### config.mk
export PLATFORM = ihp-sg13g2
export DESIGN_NAME = seven_segment
export DESIGN_NICKNAME = d
export VERILOG_FILES = /design/src/rtl/seven_segment.sv
export SDC_FILE = /design/constraint.sdc
export NUM_CORES = 1
export LEC_CHECK = 0
export BUFFER_PORTS_ARGS = -buffer_cell sg13g2_buf_4
export CAP_MARGIN = 25
export CORE_AREA = 24 24 87 90
export DETAILED_ROUTE_END_ITERATION = 7
export DIE_AREA = 0 0 111 114
export GPL_ROUTABILITY_DRIVEN = 1
export MAX_ROUTING_LAYER = Metal4
export PLACE_DENSITY_LB_ADDON = 0.3
export SLEW_MARGIN = 30
export SYNTH_ARGS = -nofsm -noshare
export SYNTH_HDL_FRONTEND = slang
export SYNTH_SLANG_ARGS = --single-unit
### constraint.sdc
create_clock -name clk -period 1.6 [get_ports clk]
set_input_delay 0.32 -clock clk [delete_from_list [all_inputs] [get_ports clk]]
set_output_delay 0.32 -clock clk [all_outputs]
set_load 0.02 [all_outputs]
### src/rtl/seven_segment.sv
// seven_segment: BCD to seven-segment decoder with lamp test, blanking and one registered output stage.
module seven_segment #(
  parameter bit ACTIVE_LOW = 1'b0
) (
  input  logic clk,
  input  logic rst,
  input  logic W,
  input  logic X,
  input  logic Y,
  input  logic Z,
  input  logic LT,
  input  logic BL,
  output logic A,
  output logic B,
  output logic C,
  output logic D,
  output logic E,
  output logic F,
  output logic G
);
  logic [3:0] w_digit;
  logic [6:0] w_dec;
  logic [6:0] w_sel;
  logic [6:0] r_seg;
  assign w_digit = {W, X, Y, Z};
  // Logical patterns {a,b,c,d,e,f,g}, 1 = lit; codes 10..15 blank.
  always_comb begin
    case (w_digit)
      4'd0:    w_dec = 7'b1111110;
      4'd1:    w_dec = 7'b0110000;
      4'd2:    w_dec = 7'b1101101;
      4'd3:    w_dec = 7'b1111001;
      4'd4:    w_dec = 7'b0110011;
      4'd5:    w_dec = 7'b1011011;
      4'd6:    w_dec = 7'b1011111;
      4'd7:    w_dec = 7'b1110000;
      4'd8:    w_dec = 7'b1111111;
      4'd9:    w_dec = 7'b1111011;
      default: w_dec = 7'b0000000;
    endcase
  end
  assign w_sel = (LT ? 7'b1111111 : BL ? 7'b0000000 : w_dec) ^ {7{ACTIVE_LOW}};
  always_ff @(posedge clk or posedge rst)
    if (rst) r_seg <= {7{ACTIVE_LOW}};
    else     r_seg <= w_sel;
  assign {A, B, C, D, E, F, G} = r_seg;
endmodule

==> flow_summary.ini <==
[min_path]
whs_path_depth = 2
hp-class = in -> reg
hp-start = LT

[floorplan]
row_count = 16
n_tap_cell = 0
die_w_um = 111
coreArea_sq_um = 3800
dieArea_sq_um = 12700
die_h_um = 114
start_util_pct = 17.2
io_pins = 15

[run]
max_cap_viol_count = 0

[synth]
synth_area_leaders = dfrbpq_1 52%, a21o_1 12%, o21ai_1 8.3%
yosysSeqAreaShare_pct = 52.4
synth_area_sq_um = 655
syn-num-nets = 46
synthDistinctLibCells = 13
yosys_warnings = 1
synth.avg_cell_area_sq_um = 17.2
ys_seq_elements = 7
ys.flop_type = dfrbpq_1
synth.most_common_cell = dfrbpq_1
postSynthCellCount = 38
ys_top_cells_by_count = 7 x dfrbpq_1, 6 x a21o_1, 6 x o21ai_1
synth_top_cell_by_area = dfrbpq_1
synth_top_area_share_pct = 52.4

[finish]
fillers = 279
reg_top3 = r_seg (7)
largest_register = r_seg
synthToLayoutAreaGrowth_pct = 33.5
final_nets = 65
diodes = 0
largest_reg_flops = 7
layout-drive-gt1-share_pct = 33.9
fin_util_pct = 23.0

[sta]
slew_headroom_pct = 92.5
period_share_pct = 52.8
post-route-min-period_ns = 0.845
rsz0062_at_grt = no
fmax_ghz = 1.18
drv_fanout = 0
worstMarginPinSlew_ns = 0.188
hold_violations = 0
maxSlewViolCount = 0
setup_viol = 0
tns_ns = 0

[cts]
cts_tree = done
cts.clk_slew.worst_paths_ns = 0.04
ctsResizeCount = 0
numCtsBuffers = 3
cts_root_buf = buf_2
cts.sink_count = 7
clock_path_buffers = 2
holdBufCountCts = 0
cts_setup_buffers = 0
htreeDepth = 1

[detailed_routing]
via_per_inst = 5.91
num_vias = 331
wl_per_cell_um = 24.8
drt_pass1_iterations = 4
drt_wl_total_mm = 1.39
drc = 0
drtAntennaViolNets = 0
drtIter0Drc = 44

[power_and_ir_drop]
p_leak_nw = 186
powerDensity_nw_per_um2 = 435
ir_drop_mv = 0.658

[worst_setup_path]
critPathKind = in -> reg
cp.required_ns = 1.63
cp.arrival_ns = 0.88
end_kind = register
startpoint_type = input port
critPathMaxFanout = 6
startpoint = X

[grt]
antenna_found_initial = 0
grt_pass1_vias = 348
grt_max_degree = 8
grtUsageTotal_pct = 2.34
grt-ovfl-total = 0
grt_pass1_wl_mm = 2.14

[placed_design]
dpl.hpwl_mm = 1.15
io_buffer_count = 14
place_congestion = 0.629

[status]
status = completed
power breakdown:
| group | switching, mW | internal [mW] | total [mW] |
|---|---|---|---|
| Sequential | 0.00223 | 0.241 | 0.243 |
| Clock | 0.0395 | 0.0388 | 0.0785 |
| Combinational | 0.0295 | 0.0297 | 0.0591 |
| Total | 0.0712 | 0.309 | 0.381 |
logic make-up after synthesis:
group,synth area share (%)
AOI/OAI and AO/OA,30.5
and+or+nand+nor,9.42
DFF,52.4
buffers and inverters,7.76
worst paths after layout:
kind / endpoint
worst min-delay path: r_seg[3]
worst max-delay path: r_seg[1]
max in group asynchronous: r_seg[1]
min in group asynchronous: r_seg[6]
area by class of cell:
type / instances / area, sq um / share of cell area [%]
inverters: 5 / 27.2 / 3.11
repair buffers: 15 / 210 / 24.1
clock inverters: 1 / 5.44 / 0.622
multi-input cells: 25 / 261 / 29.9
flip-flops and latches: 7 / 343 / 39.2
clock buffers: 3 / 27.2 / 3.11
critical path: stages:
cell	delay (ns)
buf_4	0.07
buf_1	0.12
nand2_1	0.09
a221oi_1	0.14
a21o_1	0.13
metrics by stage:
| stage | hold slack (ns) | cell area (sq um) | total power [mW] | setup WS, ns | cells |
|---|---|---|---|---|---|
| finish | 0.342 | 875 | 0.381 | 0.755 | 56 |
| detailed placement | 0.504 | 842 | 0.306 | 0.599 | 52 |
| CTS | 0.343 | 875 | 0.385 | 0.748 | 56 |
| floorplan | 0.401 | 655 | 0.274 | 0.721 | 38 |
| global placement | 0.502 | 842 | 0.306 | 0.607 | 52 |
| global route | 0.337 | 875 | 0.399 | 0.726 | 56 |
placed cells by master (no fill, tap or decap):
cell type / instances
or2_2: 2
a21o_1: 6
a221oi_1: 2
a21oi_1: 2
buf_4: 14
buf_2: 3
nor2_1: 1
inv_1: 6
buf_1: 1
a22oi_1: 2
or2_1: 1
dfrbpq_1: 7
nand2_1: 2
o21ai_1: 6
nand2b_1: 1
per-layer routing:
layer	global-route usage [%]	wire length (um)
Metal2	3.59	558
Metal3	3.15	833
Metal4	0	0
Metal5	-	0
(Power assumes the default switching activity.)
